--- src/rtl/parking_pkg.sv ---
// Shared types and default sizing for the parking gate arbiter.
package parking_pkg;

    localparam int unsigned LANES             = 2;
    localparam int unsigned CAPACITY_DEF      = 8;
    localparam int unsigned OPEN_TIMEOUT_DEF  = 16;
    localparam int unsigned MOTION_CYCLES_DEF = 4;

    typedef enum logic [1:0] {
        IDLE,
        OPENING,
        OPEN,
        CLOSING
    } gate_state_e;

endpackage

--- src/rtl/parking_gate_arbiter_if.sv ---
// Lane handshake, sensor and barrier/status signals of the parking gate.
interface parking_gate_arbiter_if
#(
    parameter int unsigned CAPACITY = parking_pkg::CAPACITY_DEF
) ();

    logic [parking_pkg::LANES-1:0] req;
    logic [parking_pkg::LANES-1:0] ack;
    logic                          pass_sensor;
    logic                          exit_pulse;
    logic                          motor_open;
    logic                          motor_close;
    logic                          gate_busy;
    logic                          lot_full;
    logic [$clog2(CAPACITY+1)-1:0] occupancy;
    logic                          timeout_err;

    modport master (
        output req, pass_sensor, exit_pulse,
        input  ack, motor_open, motor_close, gate_busy, lot_full, occupancy, timeout_err
    );

    modport slave (
        input  req, pass_sensor, exit_pulse,
        output ack, motor_open, motor_close, gate_busy, lot_full, occupancy, timeout_err
    );

endinterface

--- src/rtl/parking_rr_arb2.sv ---
// Two-lane round-robin arbiter; pointer remembers the lane granted last.
module parking_rr_arb2
    import parking_pkg::*;
(
    input  logic             clk,
    input  logic             rst,
    input  logic [LANES-1:0] req_i,
    input  logic             update_i,
    output logic [LANES-1:0] grant_o
);

    logic last_q;

    always_comb begin
        grant_o = req_i;
        if (req_i == 2'b11) begin
            grant_o = last_q ? 2'b01 : 2'b10;
        end
    end

    // Reset points at lane 1 so lane 0 takes the first tie.
    always_ff @(posedge clk) begin
        if (rst) begin
            last_q <= 1'b1;
        end else if (update_i && (grant_o != '0)) begin
            last_q <= grant_o[1];
        end
    end

endmodule

--- src/rtl/parking_gate_arbiter.sv ---
// Parking barrier controller: lane arbitration, gate sequencing, occupancy count.
module parking_gate_arbiter
    import parking_pkg::*;
#(
    parameter int unsigned CAPACITY      = CAPACITY_DEF,
    parameter int unsigned OPEN_TIMEOUT  = OPEN_TIMEOUT_DEF,
    parameter int unsigned MOTION_CYCLES = MOTION_CYCLES_DEF
)
(
    input  logic                   clk,
    input  logic                   rst,
    parking_gate_arbiter_if.slave  bus
);

    localparam int unsigned OW   = $clog2(CAPACITY + 1);
    localparam int unsigned TMAX = (OPEN_TIMEOUT > MOTION_CYCLES) ? OPEN_TIMEOUT : MOTION_CYCLES;
    localparam int unsigned TW   = $clog2(TMAX + 1);
    localparam logic [TW-1:0] MOTION_LAST = TW'(MOTION_CYCLES - 1);
    localparam logic [TW-1:0] OPEN_LAST   = TW'(OPEN_TIMEOUT - 1);
    localparam logic [OW-1:0] OCC_FULL    = OW'(CAPACITY);

    gate_state_e      state_q, state_d;
    logic [TW-1:0]    timer_q, timer_d;
    logic [OW-1:0]    occ_q, occ_d;
    logic [LANES-1:0] ack_q, ack_d, grant;
    logic             grant_take;
    logic             timeout_q, timeout_d;
    logic             motor_open_q, motor_close_q, gate_busy_q, lot_full_q;
    logic             car_in;

    parking_rr_arb2 u_arb (
        .clk      (clk),
        .rst      (rst),
        .req_i    (bus.req),
        .update_i (grant_take),
        .grant_o  (grant)
    );

    always_comb begin
        state_d    = state_q;
        timer_d    = timer_q + 1'b1;
        ack_d      = '0;
        timeout_d  = 1'b0;
        grant_take = 1'b0;
        case (state_q)
            IDLE: begin
                timer_d = '0;
                if ((bus.req != '0) && !lot_full_q) begin
                    ack_d      = grant;
                    grant_take = 1'b1;
                    state_d    = OPENING;
                end
            end
            OPENING: begin
                if (timer_q == MOTION_LAST) begin
                    state_d = OPEN;
                    timer_d = '0;
                end
            end
            OPEN: begin
                if (bus.pass_sensor) begin
                    state_d = CLOSING;
                    timer_d = '0;
                end else if (timer_q == OPEN_LAST) begin
                    timeout_d = 1'b1;
                    state_d   = CLOSING;
                    timer_d   = '0;
                end
            end
            CLOSING: begin
                if (timer_q == MOTION_LAST) begin
                    state_d = IDLE;
                    timer_d = '0;
                end
            end
            default: begin
                state_d = IDLE;
                timer_d = '0;
            end
        endcase
    end

    // A car entering and one leaving in the same cycle cancel out.
    assign car_in = (state_q == OPEN) && bus.pass_sensor;

    always_comb begin
        occ_d = occ_q;
        if (car_in) begin
            if (!bus.exit_pulse) begin
                occ_d = occ_q + 1'b1;
            end
        end else if (bus.exit_pulse && (occ_q != '0)) begin
            occ_d = occ_q - 1'b1;
        end
    end

    // Outputs decode the next state so they line up with the registered state.
    always_ff @(posedge clk) begin
        if (rst) begin
            state_q       <= IDLE;
            timer_q       <= '0;
            occ_q         <= '0;
            ack_q         <= '0;
            timeout_q     <= 1'b0;
            motor_open_q  <= 1'b0;
            motor_close_q <= 1'b0;
            gate_busy_q   <= 1'b0;
            lot_full_q    <= 1'b0;
        end else begin
            state_q       <= state_d;
            timer_q       <= timer_d;
            occ_q         <= occ_d;
            ack_q         <= ack_d;
            timeout_q     <= timeout_d;
            motor_open_q  <= (state_d == OPENING);
            motor_close_q <= (state_d == CLOSING);
            gate_busy_q   <= (state_d != IDLE);
            lot_full_q    <= (occ_d == OCC_FULL);
        end
    end

    assign bus.ack         = ack_q;
    assign bus.motor_open  = motor_open_q;
    assign bus.motor_close = motor_close_q;
    assign bus.gate_busy   = gate_busy_q;
    assign bus.lot_full    = lot_full_q;
    assign bus.occupancy   = occ_q;
    assign bus.timeout_err = timeout_q;

endmodule

--- src/flat_wrapper.sv ---
// flat-port wrapper written by rule: the top's interface ports become plain ports
module parking_gate_arbiter_flat import parking_pkg::*;
#(
    parameter int unsigned CAPACITY      = CAPACITY_DEF,
    parameter int unsigned OPEN_TIMEOUT  = OPEN_TIMEOUT_DEF,
    parameter int unsigned MOTION_CYCLES = MOTION_CYCLES_DEF
)
  (clk, rst, bus_req, bus_pass_sensor, bus_exit_pulse, bus_ack, bus_motor_open, bus_motor_close, bus_gate_busy, bus_lot_full, bus_occupancy, bus_timeout_err);
  parking_gate_arbiter_if #(.CAPACITY(CAPACITY)) bus_i ();
  input  logic clk;
  input  logic rst;
  input wire logic [$bits(bus_i.req)-1:0] bus_req;
  input wire logic [$bits(bus_i.pass_sensor)-1:0] bus_pass_sensor;
  input wire logic [$bits(bus_i.exit_pulse)-1:0] bus_exit_pulse;
  output wire logic [$bits(bus_i.ack)-1:0] bus_ack;
  output wire logic [$bits(bus_i.motor_open)-1:0] bus_motor_open;
  output wire logic [$bits(bus_i.motor_close)-1:0] bus_motor_close;
  output wire logic [$bits(bus_i.gate_busy)-1:0] bus_gate_busy;
  output wire logic [$bits(bus_i.lot_full)-1:0] bus_lot_full;
  output wire logic [$bits(bus_i.occupancy)-1:0] bus_occupancy;
  output wire logic [$bits(bus_i.timeout_err)-1:0] bus_timeout_err;
  assign bus_i.req = bus_req;
  assign bus_i.pass_sensor = bus_pass_sensor;
  assign bus_i.exit_pulse = bus_exit_pulse;
  assign bus_ack = bus_i.ack;
  assign bus_motor_open = bus_i.motor_open;
  assign bus_motor_close = bus_i.motor_close;
  assign bus_gate_busy = bus_i.gate_busy;
  assign bus_lot_full = bus_i.lot_full;
  assign bus_occupancy = bus_i.occupancy;
  assign bus_timeout_err = bus_i.timeout_err;
  parking_gate_arbiter #(.CAPACITY(CAPACITY), .OPEN_TIMEOUT(OPEN_TIMEOUT), .MOTION_CYCLES(MOTION_CYCLES)) u_core (.clk(clk), .rst(rst), .bus(bus_i));
endmodule
--- config.mk ---
export PLATFORM = ihp-sg13g2
export DESIGN_NAME = parking_gate_arbiter_flat
export DESIGN_NICKNAME = d
export VERILOG_FILES = /design/src/rtl/parking_pkg.sv /design/src/rtl/parking_gate_arbiter_if.sv /design/src/rtl/parking_rr_arb2.sv /design/src/rtl/parking_gate_arbiter.sv /design/src/flat_wrapper.sv
export SDC_FILE = /design/constraint.sdc
export NUM_CORES = 1
export LEC_CHECK = 0
export ABC_AREA = 1
export BUFFER_PORTS_ARGS = -buffer_cell sg13g2_buf_2
export CAP_MARGIN = 20
export CORE_MARGIN = 20
export CORE_UTILIZATION = 45
export DETAILED_ROUTE_END_ITERATION = 16
export PLACE_DENSITY = 0.75
export SYNTH_ARGS = -nofsm -noshare
export SYNTH_HDL_FRONTEND = slang
export SYNTH_SLANG_ARGS = --single-unit
--- constraint.sdc ---
create_clock -name clk -period 1 [get_ports clk]
set_clock_uncertainty 0.15 [all_clocks]
set_input_delay 0.1 -clock clk [delete_from_list [all_inputs] [get_ports clk]]
set_output_delay 0.1 -clock clk [all_outputs]
set_load 0.02 [all_outputs]
==> impl_table.tex, run 1 <==
\begin{tabular}{lr}
\hline
Metric & Value \\
\hline
\multicolumn{2}{l}{\textbf{Outcome}} \\
Status & finished with violations \\
Failing checks & negative setup slack \\
\multicolumn{2}{l}{\textbf{Yosys}} \\
Area share of xor/xnor cells in the synthesized design & 0.00811 \\
Share of synthesized area spent on multiplexers & 0 \\
Synthesized instance count & 124 \\
Compound-cell area share of the yosys netlist & 0.0456 \\
Yosys reg bits & 19 \\
Post-synthesis cell type count & 21 \\
Largest family of logic cells by synthesized area & simple AND/OR/NAND/NOR gates \\
Simple-gate area share of the yosys netlist & 0.354 \\
Count of warnings emitted by yosys & 1 \\
Post-synthesis instance area & 1790 sq um \\
Share of the yosys chip area belonging to registers & 0.520 \\
Average cell area after synthesis & 14.4 sq um \\
\multicolumn{2}{l}{\textbf{Cells and area}} \\
Utilization after layout & 0.679 \\
Layout-stage area growth over the synthesis result & 35.3\% \\
Post-route non-filler standard cell count & 192 \\
Nets@finish & 197 \\
Total inserted antenna cells & 0 \\
Share of final-layout standard cells stronger than drive strength 1 & 0.281 \\
Number of fill cells & 182 \\
\multicolumn{2}{l}{\textbf{Setup path}} \\
Depth of the most critical reg-to-reg path & 6 \\
Arrival time at the worst endpoint & 0.99 ns \\
Register-to-register setup slack & -0.07 ns \\
CP Max Fanout & 3 \\
Worst Setup Start Kind & register \\
Endpoint of the worst-slack reg-to-reg timing path & u\_core.bus.gate\_busy\$\_SDFF\_PP0\_ \\
Worst endpoint required time & 0.93 ns \\
Beginning of the worst register-to-register path & u\_core.timer\_q[1]\$\_SDFF\_PP0\_ \\
Kind of critical path & reg -> reg \\
Setup crit end kind & register \\
\multicolumn{2}{l}{\textbf{Floorplan}} \\
Area enclosed by the die boundary & 10600 sq um \\
Core region area & 3570 sq um \\
Number of tapcells & 0 \\
Initial core utilization & 0.502 \\
Number of primary I/O pins & 17 \\
Standard-cell rows & 15 \\
Die width & 103 um \\
Overall die height & 103 um \\
\multicolumn{2}{l}{\textbf{Global routing}} \\
Overflow left after global routing & 0 \\
Maximum number of pins on one net before global-route repair & 8 \\
Antenna violations before repair & 0 \\
Via count of the first global-routing pass & 866 \\
First-pass GRT wire length & 5.13 mm \\
Overall fraction of global-route tracks in use & 0.0458 \\
\multicolumn{2}{l}{\textbf{CTS}} \\
H-tree depth reported by CTS & 2 \\
Buffer cell driving the clock tree root & buf\_2 \\
Clock latency at the later pin of the worst-skew pair & 0.20 ns \\
Clock buffer count from CTS & 5 \\
Clock tree from TritonCTS & built \\
Clock Sinks & 19 \\
Clock-pin slew on the worst setup and hold paths & 0.05 ns \\
Maximum root-to-sink buffer count & 2 \\
\multicolumn{2}{l}{\textbf{Timing}} \\
Transition time of the tightest slew-check pin & 0.148 ns \\
Final setup violation count & 10 \\
Final Cycle Share & 1.07 \\
Final worst-path setup slack & -0.0654 ns \\
Clock period minus worst slack & 1.07 ns \\
Pins over their slew limit & 0 \\
Worst rel slew slack & 0.941 \\
Number of hold-slack violations in the final timing report & 0 \\
Pins over their fanout limit & 0 \\
Highest attainable clock frequency & 0.939 GHz \\
Setup TNS & -0.338 ns \\
Setup repair after global routing missed its margin & true \\
\multicolumn{2}{l}{\textbf{Drt}} \\
Vias per cell & 4.99 \\
Vias & 959 \\
Number of detailed-routing iterations run before antenna repair & 4 \\
Number of remaining DRC errors & 0 \\
Starting DRC count in detailed routing & 109 \\
Average routed wire per standard cell & 18.1 um \\
Wire length on Metal4 & 220 um \\
Total wire length after detailed routing & 3.47 mm \\
Metal3 Wirelength & 1.19 mm \\
Post-detailed-route count of antenna-violating nets & 0 \\
Metal2 WL & 2.06 mm \\
DR top layer & Metal4 \\
\multicolumn{2}{l}{\textbf{Job}} \\
Reported max-cap violation count & 0 \\
\multicolumn{2}{l}{\textbf{Placement}} \\
Placed insts & 171 \\
Number of input and output port buffers inserted & 16 \\
Hpwl dp & 2.57 mm \\
Final weighted congestion in routability-driven placement & 0.473 \\
\multicolumn{2}{l}{\textbf{Pwr}} \\
Worst IR drop on VDD & 5.12 mV \\
Pwr/cell area & 598 nW/um\^{}2 \\
Static power due to leakage & 83.6 nW \\
\multicolumn{2}{l}{\textbf{Hold path}} \\
Worst Hold Endpoint & u\_core.bus.ack[0]\$\_SDFF\_PP0\_ \\
Path category of the worst min-delay check & in -> reg \\
Number of stages on the worst hold path & 4 \\
Startpoint of the worst hold path & bus\_req[1] \\
\hline
\end{tabular}
-- final cells by class --
| type | instances | area, sq um | area share |
|---|---|---|---|
| Clock buffer | 7 | 59.9 | 0.0247 |
| Clock inverter | 1 | 5.44 | 0.00225 |
| Inverter | 18 | 111 | 0.0457 |
| Multi-Input combinational cell | 85 | 787 | 0.325 |
| Sequential cell | 19 | 940 | 0.388 |
| Tie cell | 19 | 138 | 0.0569 |
| Timing Repair Buffer | 43 | 381 | 0.157 |
-- how the worst max path moves through the flow --
stage / start / end / slack [ns] / cells after the start
2_1_floorplan: u_core.bus.occupancy[0]$_SDFF_PP0_ / u_core.bus.lot_full$_SDFF_PP0_ / 0.03 / 8
3_3_place_gp: u_core.state_q[0]$_SDFF_PP0_ / u_core.bus.lot_full$_SDFF_PP0_ / -0.01 / 9
3_5_place_dp: u_core.timer_q[1]$_SDFF_PP0_ / u_core.bus.motor_open$_SDFF_PP0_ / -0.07 / 8
4_1_cts: u_core.state_q[0]$_SDFF_PP0_ / u_core.bus.lot_full$_SDFF_PP0_ / -0.04 / 9
5_1_grt: u_core.bus.occupancy[0]$_SDFF_PP0_ / u_core.bus.lot_full$_SDFF_PP0_ / -0.12 / 8
6_report: u_core.timer_q[1]$_SDFF_PP0_ / u_core.bus.gate_busy$_SDFF_PP0_ / -0.07 / 6
-- timing repair --
| action | in CTS | in global routing |
|---|---|---|
| endpoints found under the hold margin | 6 | 2 |
| gates resized for setup | 5 | 15 |
| setup buffers | 6 | 6 |
| endpoints found under the setup margin | 9 | 18 |
| hold buffers | 3 | 1 |
| pin swaps | 3 | 6 |
-- flip-flops by register name, summed over array words and instances (netlist names), 2 cells and up --
register	cells
u_core.bus.ack	2
u_core.bus.occupancy	4
u_core.state_q	2
u_core.timer_q	5
-- critical path, cell delays in order (launching register included) --
cell	delay, ns
dfrbpq_1	0.20
nand2_2	0.09
nor4_2	0.14
nand2_1	0.10
xnor2_1	0.13
nand2_1	0.10
nand2_1	0.04
-- through the flow --
step | area [sq um] | total power [mW] | hold WS, ns | worst slack, ns
floorplan | 1930 | 1.12 | 0.0551 | 0.0263
global placement | 2160 | 1.15 | 0.110 | -0.0140
detailed placement | 2160 | 1.16 | 0.118 | -0.0654
CTS | 2330 | 1.45 | -0.00133 | -0.0408
global route | 2420 | 1.49 | 0.0271 | -0.116
finish | 2420 | 1.45 | 0.0240 | -0.0654
-- cells in the final DEF, fill, tap and decap left out, drive strengths merged --
cell         count
o21ai            2
xnor2            1
buf             46
nand3b           1
nor2            19
nand4            2
tiehi           19
nor3             4
nand2b           1
dlygate4sd3      4
and2             1
dfrbpq          19
inv             19
nor2b            3
nand3            9
a21oi            7
nor4             1
nand2           34
-- where the power goes --
group,switching [mW],internal [mW]
Sequential,0.00776,1.05
Clock,0.159,0.124
Combinational,0.0656,0.0426
Total,0.233,1.22
-- cells by family after synthesis --
family                    count (synthesis)
AOI/OAI and AO/OA                         9
xor gates and xnor gates                  1
buffers and inverters                    19
DFF                                      19
other                                     1
and+or+nand+nor                          75
-- synthesized netlist by cell type --
| library cell | count | share of area |
|---|---|---|
| nand2_1 | 30 | 0.12 |
| dfrbpq_1 | 19 | 0.52 |
| inv_1 | 16 | 0.049 |
| nor2_1 | 16 | 0.065 |
| nand3_1 | 9 | 0.046 |
| a21oi_1 | 7 | 0.035 |
| nand2_2 | 4 | 0.024 |
| nor3_1 | 4 | 0.020 |
| nor2_2 | 3 | 0.018 |
| inv_4 | 2 | 0.012 |
| nand4_1 | 2 | 0.012 |
| nor2b_1 | 2 | 0.010 |
| o21ai_1 | 2 | 0.010 |
| and2_1 | 1 | 0.0051 |
| buf_4 | 1 | 0.0081 |
| nand2b_1 | 1 | 0.0051 |
| nand3b_1 | 1 | 0.0071 |
| nor2b_2 | 1 | 0.0071 |
| nor4_2 | 1 | 0.012 |
| tiehi | 1 | 0.0041 |
| xnor2_1 | 1 | 0.0081 |
-- routing by layer --
layer / up-vias / global-route usage
Metal2: 397 / 0.137
Metal4: 0 / 0
Metal1: 519 / -
Metal3: 43 / 0.0569
Metal5: - / 0
No activity file was read; power rests on OpenSTA's default activity.
==> run 2: changes to the inputs <==
PLACE_DENSITY = 0.74   (was 0.75)
SYNTH_HIERARCHICAL = 1   (was not set)
==> impl_table.tex, run 2 <==
\begin{tabular}{lr}
\hline
Metric & Value \\
\hline
\multicolumn{2}{l}{\textbf{Outcome}} \\
Status & finished with violations \\
Failing checks & negative setup slack \\
\multicolumn{2}{l}{\textbf{Floorplan}} \\
Area enclosed by the die boundary & 10700 sq um (+0.99\%) \\
Initial core utilization & 0.475 (-0.0274) \\
Number of tapcells & 0 (unchanged) \\
Standard-cell rows & 16 (+1) \\
Number of primary I/O pins & 17 (unchanged) \\
Core region area & 3830 sq um (+7.5\%) \\
Overall die height & 104 um (+0.49\%) \\
Die width & 104 um (+0.49\%) \\
\multicolumn{2}{l}{\textbf{Cells and area}} \\
Total inserted antenna cells & 0 (unchanged) \\
Layout-stage area growth over the synthesis result & 42.7\% \\
Number of fill cells & 211 (+16\%) \\
Register containing the most flip-flops in the final layout & u\_core/timer\_q \\
Flip-flop count of the largest register, all copies and words added & 5 (unchanged) \\
Share of final-layout standard cells stronger than drive strength 1 & 0.312 (+0.0306) \\
Nets@finish & 207 (+5.1\%) \\
Utilization after layout & 0.678 (-0.00183) \\
Most frequent cells in the layout & buf\_1 (27), buf\_2 (23), tiehi (19) \\
Most common cell after layout, fill and taps aside & buf\_1 \\
\multicolumn{2}{l}{\textbf{Setup path}} \\
Most frequent CP cell & o21ai\_1 \\
CP Max Fanout & 5 (+2) \\
Endpoint of the worst-slack reg-to-reg timing path & u\_core/timer\_q[4]\$\_SDFF\_PP0\_ \\
Worst Setup Start Kind & register \\
Arrival time at the worst endpoint & 1.05 ns (+0.06 ns) \\
Register-to-register setup slack & -0.14 ns (-0.08 ns) \\
Family of cells with the greatest summed delay on the critical path & simple AND/OR/NAND/NOR gates \\
Slowest cell delay on critical path & 0.22 ns (+0.02 ns) \\
Critical path buffers and inverters & 3 (+3) \\
Slowest cell on the critical path & dfrbpq\_2 \\
Depth of the most critical reg-to-reg path & 7 (+1) \\
Setup crit end kind & register \\
Worst endpoint required time & 0.91 ns (-0.02 ns) \\
Launch point of the worst path & u\_core/state\_q[1]\$\_SDFF\_PP0\_ \\
Kind of critical path & reg -> reg \\
CP Cell Sequence & buf\_2, buf\_8, inv\_4, o21ai\_1, nand3\_1, nand2b\_1, o21ai\_1 \\
Beginning of the worst register-to-register path & u\_core/state\_q[1]\$\_SDFF\_PP0\_ \\
\multicolumn{2}{l}{\textbf{Pwr}} \\
Sequential share of power & 0.685 (-0.044) \\
Pwr/cell area & 603 nW/um\^{}2 (+0.82\%) \\
Comb power frac & 0.122 (+0.047) \\
Static power due to leakage & 88.9 nW (+6.3\%) \\
Net switching power & 0.302 mW (+30\%) \\
Total internal power & 1.26 mW (+3.9\%) \\
Part of the total power dissipated in the clock network & 0.193 (-0.003) \\
Worst IR drop on VDD & 5.08 mV (-0.86\%) \\
Net switching share of the total power & 0.193 (+0.0321) \\
\multicolumn{2}{l}{\textbf{Placement}} \\
Hpwl dp & 2.52 mm (-2.3\%) \\
Final weighted congestion in routability-driven placement & 0.489 (+3.3\%) \\
Number of input and output port buffers inserted & 16 (unchanged) \\
Placement Setup Slack & -0.0713 ns (-0.00581 ns) \\
\multicolumn{2}{l}{\textbf{CTS}} \\
H-tree depth reported by CTS & 2 (unchanged) \\
Maximum root-to-sink buffer count & 2 (unchanged) \\
Clock-pin slew on the worst setup and hold paths & 0.07 ns (+0.02 ns) \\
Buffer cell driving the clock tree root & buf\_2 \\
Clock Sinks & 19 (unchanged) \\
Clock latency at the later pin of the worst-skew pair & 0.19 ns (about the same) \\
Clock tree from TritonCTS & built \\
Clock buffer count from CTS & 5 (unchanged) \\
\multicolumn{2}{l}{\textbf{Timing}} \\
Number of hold-slack violations in the final timing report & 0 (unchanged) \\
Final worst-path setup slack & -0.141 ns (-0.0753 ns) \\
Setup repair after global routing missed its margin & true \\
Worst rel slew slack & 0.928 (-0.0133) \\
Hold Slack & 0.102 ns (+0.0779 ns) \\
Pins over their slew limit & 0 (unchanged) \\
Final setup violation count & 17 (+7) \\
Final Cycle Share & 1.14 (+0.0753) \\
Pins over their fanout limit & 0 (unchanged) \\
Highest attainable clock frequency & 0.877 GHz (-6.6\%) \\
Clock period minus worst slack & 1.14 ns (+0.0753 ns) \\
Transition time of the tightest slew-check pin & 0.181 ns (+0.0334 ns) \\
\multicolumn{2}{l}{\textbf{Yosys}} \\
Average cell area after synthesis & 14.4 sq um (about the same) \\
Most frequently used flop master after synthesis & dfrbpq\_1 \\
Proportion of netlist area held by the largest area contributor & 0.511 (-0.00829) \\
Simple-gate area share of the yosys netlist & 0.381 (+0.0273) \\
Count leader, synth & nand2\_1 \\
Share of the yosys chip area belonging to registers & 0.511 (-0.00829) \\
Post-synthesis cell type count & 20 (-4.8\%) \\
Area share of xor/xnor cells in the synthesized design & 0 (-0.00811) \\
Main area contributors after synthesis & dfrbpq\_1 (51\%), nand2\_1 (9.2\%), nor2\_1 (8.4\%) \\
Share of synthesized area spent on multiplexers & 0 (unchanged) \\
Compound-cell area share of the yosys netlist & 0.0449 (-0.000727) \\
Largest family of logic cells by synthesized area & simple AND/OR/NAND/NOR gates \\
Yosys reg bits & 19 (unchanged) \\
Post-synthesis instance area & 1820 sq um (+1.6\%) \\
Most numerous cell types in the synthesized netlist & nand2\_1 (23), nor2\_1 (21), dfrbpq\_1 (19) \\
Synthesized instance count & 126 (+1.6\%) \\
Count of warnings emitted by yosys & 5 (+4) \\
Leading area contributor after synthesis & dfrbpq\_1 \\
\multicolumn{2}{l}{\textbf{Drt}} \\
Number of remaining DRC errors & 0 (unchanged) \\
Average routed wire per standard cell & 18.2 um (+0.89\%) \\
Starting DRC count in detailed routing & 65 (-40\%) \\
Total wire length after detailed routing & 3.68 mm (+6.1\%) \\
Post-detailed-route count of antenna-violating nets & 0 (unchanged) \\
Number of detailed-routing iterations run before antenna repair & 4 (unchanged) \\
Vias & 1003 (+4.6\%) \\
Vias per cell & 4.97 (-0.59\%) \\
\multicolumn{2}{l}{\textbf{Hold path}} \\
Worst Hold Endpoint & u\_core/bus.occupancy[1]\$\_SDFF\_PP0\_ \\
Number of stages on the worst hold path & 6 (+2) \\
Startpoint of the worst hold path & bus\_exit\_pulse \\
Path category of the worst min-delay check & in -> reg \\
\multicolumn{2}{l}{\textbf{Job}} \\
Reported max-cap violation count & 0 (unchanged) \\
\multicolumn{2}{l}{\textbf{Global routing}} \\
Via count of the first global-routing pass & 994 (+15\%) \\
Overflow left after global routing & 0 (unchanged) \\
Antenna violations before repair & 0 (unchanged) \\
Maximum number of pins on one net before global-route repair & 7 (-1) \\
Overall fraction of global-route tracks in use & 0.0484 (+0.00261) \\
First-pass GRT wire length & 5.73 mm (+12\%) \\
\hline
\end{tabular}
==> run 2: repair_timing <==
item | in CTS | in global routing
hold buffers | 4 | 0
endpoints found under the hold margin | 5 | 0
pin swaps | 7 | 9
endpoints found under the setup margin | 12 | 19
setup buffers | 3 | 5
resized for setup | 7 | 16
==> run 2: routing by layer <==
layer / vias to the layer above / routed length, um / track usage
Metal2: 441 / 2220 / 0.135
Metal3: 20 / 1340 / 0.0682
Metal5: - / 0 / 0
Metal1: 542 / - / -
Metal4: 0 / 116 / 0
==> run 2: power groups by stage <==
stage	Clock (mW)	Combinational, mW	Sequential [mW]
after floorplan	0	0.0849	1.10
after global placement	0	0.152	1.09
after detailed placement	0	0.156	1.09
after CTS	0.313	0.174	1.07
after global routing	0.346	0.212	1.07
final	0.301	0.191	1.07
==> run 2: logic make-up after synthesis <==
| logic type | count (synthesis) |
|---|---|
| simple gates | 80 |
| compound gates | 9 |
| buf+inv | 16 |
| flops | 19 |
| other cells | 2 |
==> run 2: per-stage QoR <==
stage / TNS [ns] / instances / cell area, sq um / power [mW]
floorplan: -0.00972 / 143 / 1970 / 1.19
global placement: -0.0373 / 182 / 2290 / 1.24
detailed placement: -0.235 / 182 / 2290 / 1.25
CTS: -0.442 / 197 / 2490 / 1.56
global route: -2.57 / 202 / 2600 / 1.63
finish: -1.34 / 202 / 2600 / 1.56
==> run 2: how the worst max path moves through the flow <==
| stage | to | cells after the start |
|---|---|---|
| finish | u_core/timer_q[4]$_SDFF_PP0_ | 7 |
| global route | u_core/bus.motor_open$_SDFF_PP0_ | 8 |
| CTS | u_core/bus.lot_full$_SDFF_PP0_ | 8 |
| detailed placement | u_core/bus.lot_full$_SDFF_PP0_ | 8 |
| global placement | u_core/bus.lot_full$_SDFF_PP0_ | 8 |
| floorplan | u_core/bus.lot_full$_SDFF_PP0_ | 8 |
==> run 2: area by class of cell <==
type / count / area (sq um) / area share
flip-flops and latches: 19 / 938 / 0.361
clock inverters: 1 / 5.44 / 0.00210
repair buffers: 51 / 495 / 0.191
inverters: 16 / 105 / 0.0405
tie cells: 19 / 138 / 0.0531
multi-input cells: 89 / 855 / 0.329
clock buffers: 7 / 59.9 / 0.0231
==> run 2: worst reg2reg max path, delay by kind of cell, from the launching register on <==
family                 cells  stage delay (ns)
AO/OA/AOI/OAI              2             0.18
AND/OR/NAND/NOR            2             0.28
buffers and inverters      3             0.18
flip-flops                 1             0.22
==> run 3: changes to the inputs <==
CORE_UTILIZATION = 30   (was 45)
PLACE_DENSITY = 0.55   (was 0.74)
==> impl_table.tex, run 3 (same netlist as run 2, synthesis figures left out) <==
\begin{tabular}{lr}
\hline
Metric & Value \\
\hline
\multicolumn{2}{l}{\textbf{Timing}} \\
Number of hold-slack violations in the final timing report & 0 (unchanged) \\
Hold Slack & 0.00286 ns (-0.0991 ns) \\
Pins over their slew limit & 0 (unchanged) \\
Pins over their fanout limit & 0 (unchanged) \\
Setup repair after global routing missed its margin & true \\
Final Cycle Share & 1.08 (-0.0615) \\
Final worst-path setup slack & -0.0792 ns (+0.0615 ns) \\
Transition time of the tightest slew-check pin & 0.190 ns (+0.00899 ns) \\
Worst rel slew slack & 0.924 (-0.00358) \\
Final setup violation count & 11 (-6) \\
Highest attainable clock frequency & 0.927 GHz (+5.7\%) \\
Clock period minus worst slack & 1.08 ns (-0.0615 ns) \\
\multicolumn{2}{l}{\textbf{Setup path}} \\
Most frequent CP cell & nand2\_2 \\
Critical path buffers and inverters & 1 (-2) \\
Kind of critical path & reg -> reg \\
Arrival time at the worst endpoint & 1.00 ns (-0.05 ns) \\
Slowest cell on the critical path & dfrbpq\_2 \\
Family of cells with the greatest summed delay on the critical path & simple AND/OR/NAND/NOR gates \\
CP Cell Sequence & inv\_8, nand2\_2, nor2b\_2, nand3\_1, nor2\_1, nand2b\_2, nand2\_2, nor2\_2 \\
Slowest cell delay on critical path & 0.21 ns (about the same) \\
Setup crit end kind & register \\
Worst endpoint required time & 0.92 ns (about the same) \\
Worst Setup Start Kind & register \\
CP Max Fanout & 5 (unchanged) \\
\multicolumn{2}{l}{\textbf{Hold path}} \\
Path category of the worst min-delay check & in -> reg \\
\multicolumn{2}{l}{\textbf{Job}} \\
Reported max-cap violation count & 0 (unchanged) \\
\multicolumn{2}{l}{\textbf{Global routing}} \\
Overflow left after global routing & 0 (unchanged) \\
Overall fraction of global-route tracks in use & 0.0341 (-0.0143) \\
Maximum number of pins on one net before global-route repair & 7 (unchanged) \\
Metal3 capacity usage during global routing & 0.0534 (-0.0148) \\
Antenna violations before repair & 0 (unchanged) \\
First-pass GRT wire length & 5.27 mm (-8.0\%) \\
Routing usage on Metal4 & 0 (unchanged) \\
Via count of the first global-routing pass & 973 (-2.1\%) \\
Busiest layer in global routing & Metal2 \\
GR Layer Usage Metal2 & 0.0874 (-0.0473) \\
\multicolumn{2}{l}{\textbf{Drt}} \\
Number of remaining DRC errors & 0 (unchanged) \\
Number of detailed-routing iterations run before antenna repair & 4 (unchanged) \\
Vias per cell & 4.78 (-3.7\%) \\
Starting DRC count in detailed routing & 30 (-54\%) \\
Average routed wire per standard cell & 16.4 um (-10\%) \\
Total wire length after detailed routing & 3.24 mm (-12\%) \\
Post-detailed-route count of antenna-violating nets & 0 (unchanged) \\
Vias & 947 (-5.6\%) \\
\multicolumn{2}{l}{\textbf{Floorplan}} \\
Overall die height & 118 um (+14\%) \\
Area enclosed by the die boundary & 13900 sq um (+29\%) \\
Standard-cell rows & 19 (+3) \\
Number of primary I/O pins & 17 (unchanged) \\
Core region area & 5550 sq um (+45\%) \\
Die width & 118 um (+14\%) \\
Initial core utilization & 0.328 (-0.147) \\
Number of tapcells & 0 (unchanged) \\
\multicolumn{2}{l}{\textbf{Placement}} \\
Hpwl dp & 2.57 mm (+2.3\%) \\
Final weighted congestion in routability-driven placement & 0.470 (-3.9\%) \\
Number of input and output port buffers inserted & 16 (unchanged) \\
Placement Setup Slack & -0.0575 ns (+0.0138 ns) \\
\multicolumn{2}{l}{\textbf{Cells and area}} \\
Flip-flop count of the largest register, all copies and words added & 5 (unchanged) \\
Most frequent cells in the layout & buf\_1 (26), tiehi (19), buf\_2 (18) \\
Most common cell after layout, fill and taps aside & buf\_1 \\
Total inserted antenna cells & 0 (unchanged) \\
Nets@finish & 204 (-1.4\%) \\
Register containing the most flip-flops in the final layout & u\_core/timer\_q \\
Layout-stage area growth over the synthesis result & 40.4\% \\
Share of final-layout standard cells stronger than drive strength 1 & 0.323 (+0.0114) \\
\multicolumn{2}{l}{\textbf{Pwr}} \\
Sequential share of power & 0.666 (-0.019) \\
Worst IR drop on VDD & 4.84 mV (-4.6\%) \\
Pwr/cell area & 635 nW/um\^{}2 (+5.3\%) \\
Net switching share of the total power & 0.176 (-0.0167) \\
Part of the total power dissipated in the clock network & 0.226 (+0.033) \\
Static power due to leakage & 197 nW (+120\%) \\
Total internal power & 1.34 mW (+5.7\%) \\
Comb power frac & 0.108 (-0.014) \\
Net switching power & 0.286 mW (-5.4\%) \\
\multicolumn{2}{l}{\textbf{Outcome}} \\
Status & finished with violations \\
Failing checks & negative setup slack \\
\multicolumn{2}{l}{\textbf{CTS}} \\
Clock Sinks & 19 (unchanged) \\
Clock-pin slew on the worst setup and hold paths & 0.04 ns (-0.03 ns) \\
Maximum root-to-sink buffer count & 2 (unchanged) \\
H-tree depth reported by CTS & 2 (unchanged) \\
Clock latency at the later pin of the worst-skew pair & 0.19 ns (about the same) \\
Clock tree from TritonCTS & built \\
Buffer cell driving the clock tree root & buf\_4 \\
Clock buffer count from CTS & 5 (unchanged) \\
\hline
\end{tabular}
==> run 3: cell type report <==
type	count	area [sq um]
repair buffers	48	425
flip-flops and latches	19	942
multi-input cells	89	862
clock inverters	1	5.44
fillers	354	3000
tie cells	19	138
inverters	16	103
clock buffers	6	79.8
==> run 3: per-stage QoR <==
step	instance area [sq um]	TNS [ns]	instances	total power [mW]	util
detailed placement	2300	-0.205	184	1.25	0.414
global route	2550	-1.19	198	1.68	0.460
CTS	2490	-0.242	196	1.62	0.448
finish	2550	-0.386	198	1.62	0.460
floorplan	1970	-0.00972	143	1.19	-
global placement	2300	-0.122	184	1.24	0.414
==> run 3: per-layer routing <==
layer / vias up / wire, um
Metal4: 0 / 12
Metal3: 5 / 1370
Metal5: - / 0
Metal2: 404 / 1860
Metal1: 538 / -
==> run 3: path summary, 6_finish.rpt <==
check,startpoint,endpoint,slack [ns],depth (start not counted)
max,u_core/state_q[0]$_SDFF_PP0_,u_core/bus.lot_full$_SDFF_PP0_,-0.08,8
min,bus_req[0],u_core/u_arb/last_q$_SDFFE_PP1P_,0.003,4
max reg2reg,u_core/state_q[0]$_SDFF_PP0_,u_core/bus.lot_full$_SDFF_PP0_,-0.08,8
min reg2reg,u_core/timer_q[0]$_SDFF_PP0_,u_core/timer_q[0]$_SDFF_PP0_,0.19,2
==> run 3: timing repair <==
item	CTS	global route
resized for setup	7	13
endpoints found under the setup margin	11	17
setup buffers	1	3
endpoints found under the hold margin	5	0
pin swaps	2	9
hold buffers	4	0
==> run 3: tightest hold or removal path: stages <==
cell,delay [ns]
buf_2,0.07
nand2_2,0.03
nand2_2,0.04
nand3_1,0.04
==> run 3: power groups by stage <==
| stage | Combinational, mW | Clock, mW | Sequential [mW] |
|---|---|---|---|
| floorplan | 0.0849 | 0 | 1.10 |
| CTS | 0.168 | 0.375 | 1.08 |
| finish | 0.175 | 0.366 | 1.08 |
| global placement | 0.154 | 0 | 1.09 |
| global route | 0.198 | 0.404 | 1.08 |
| detailed placement | 0.157 | 0 | 1.09 |
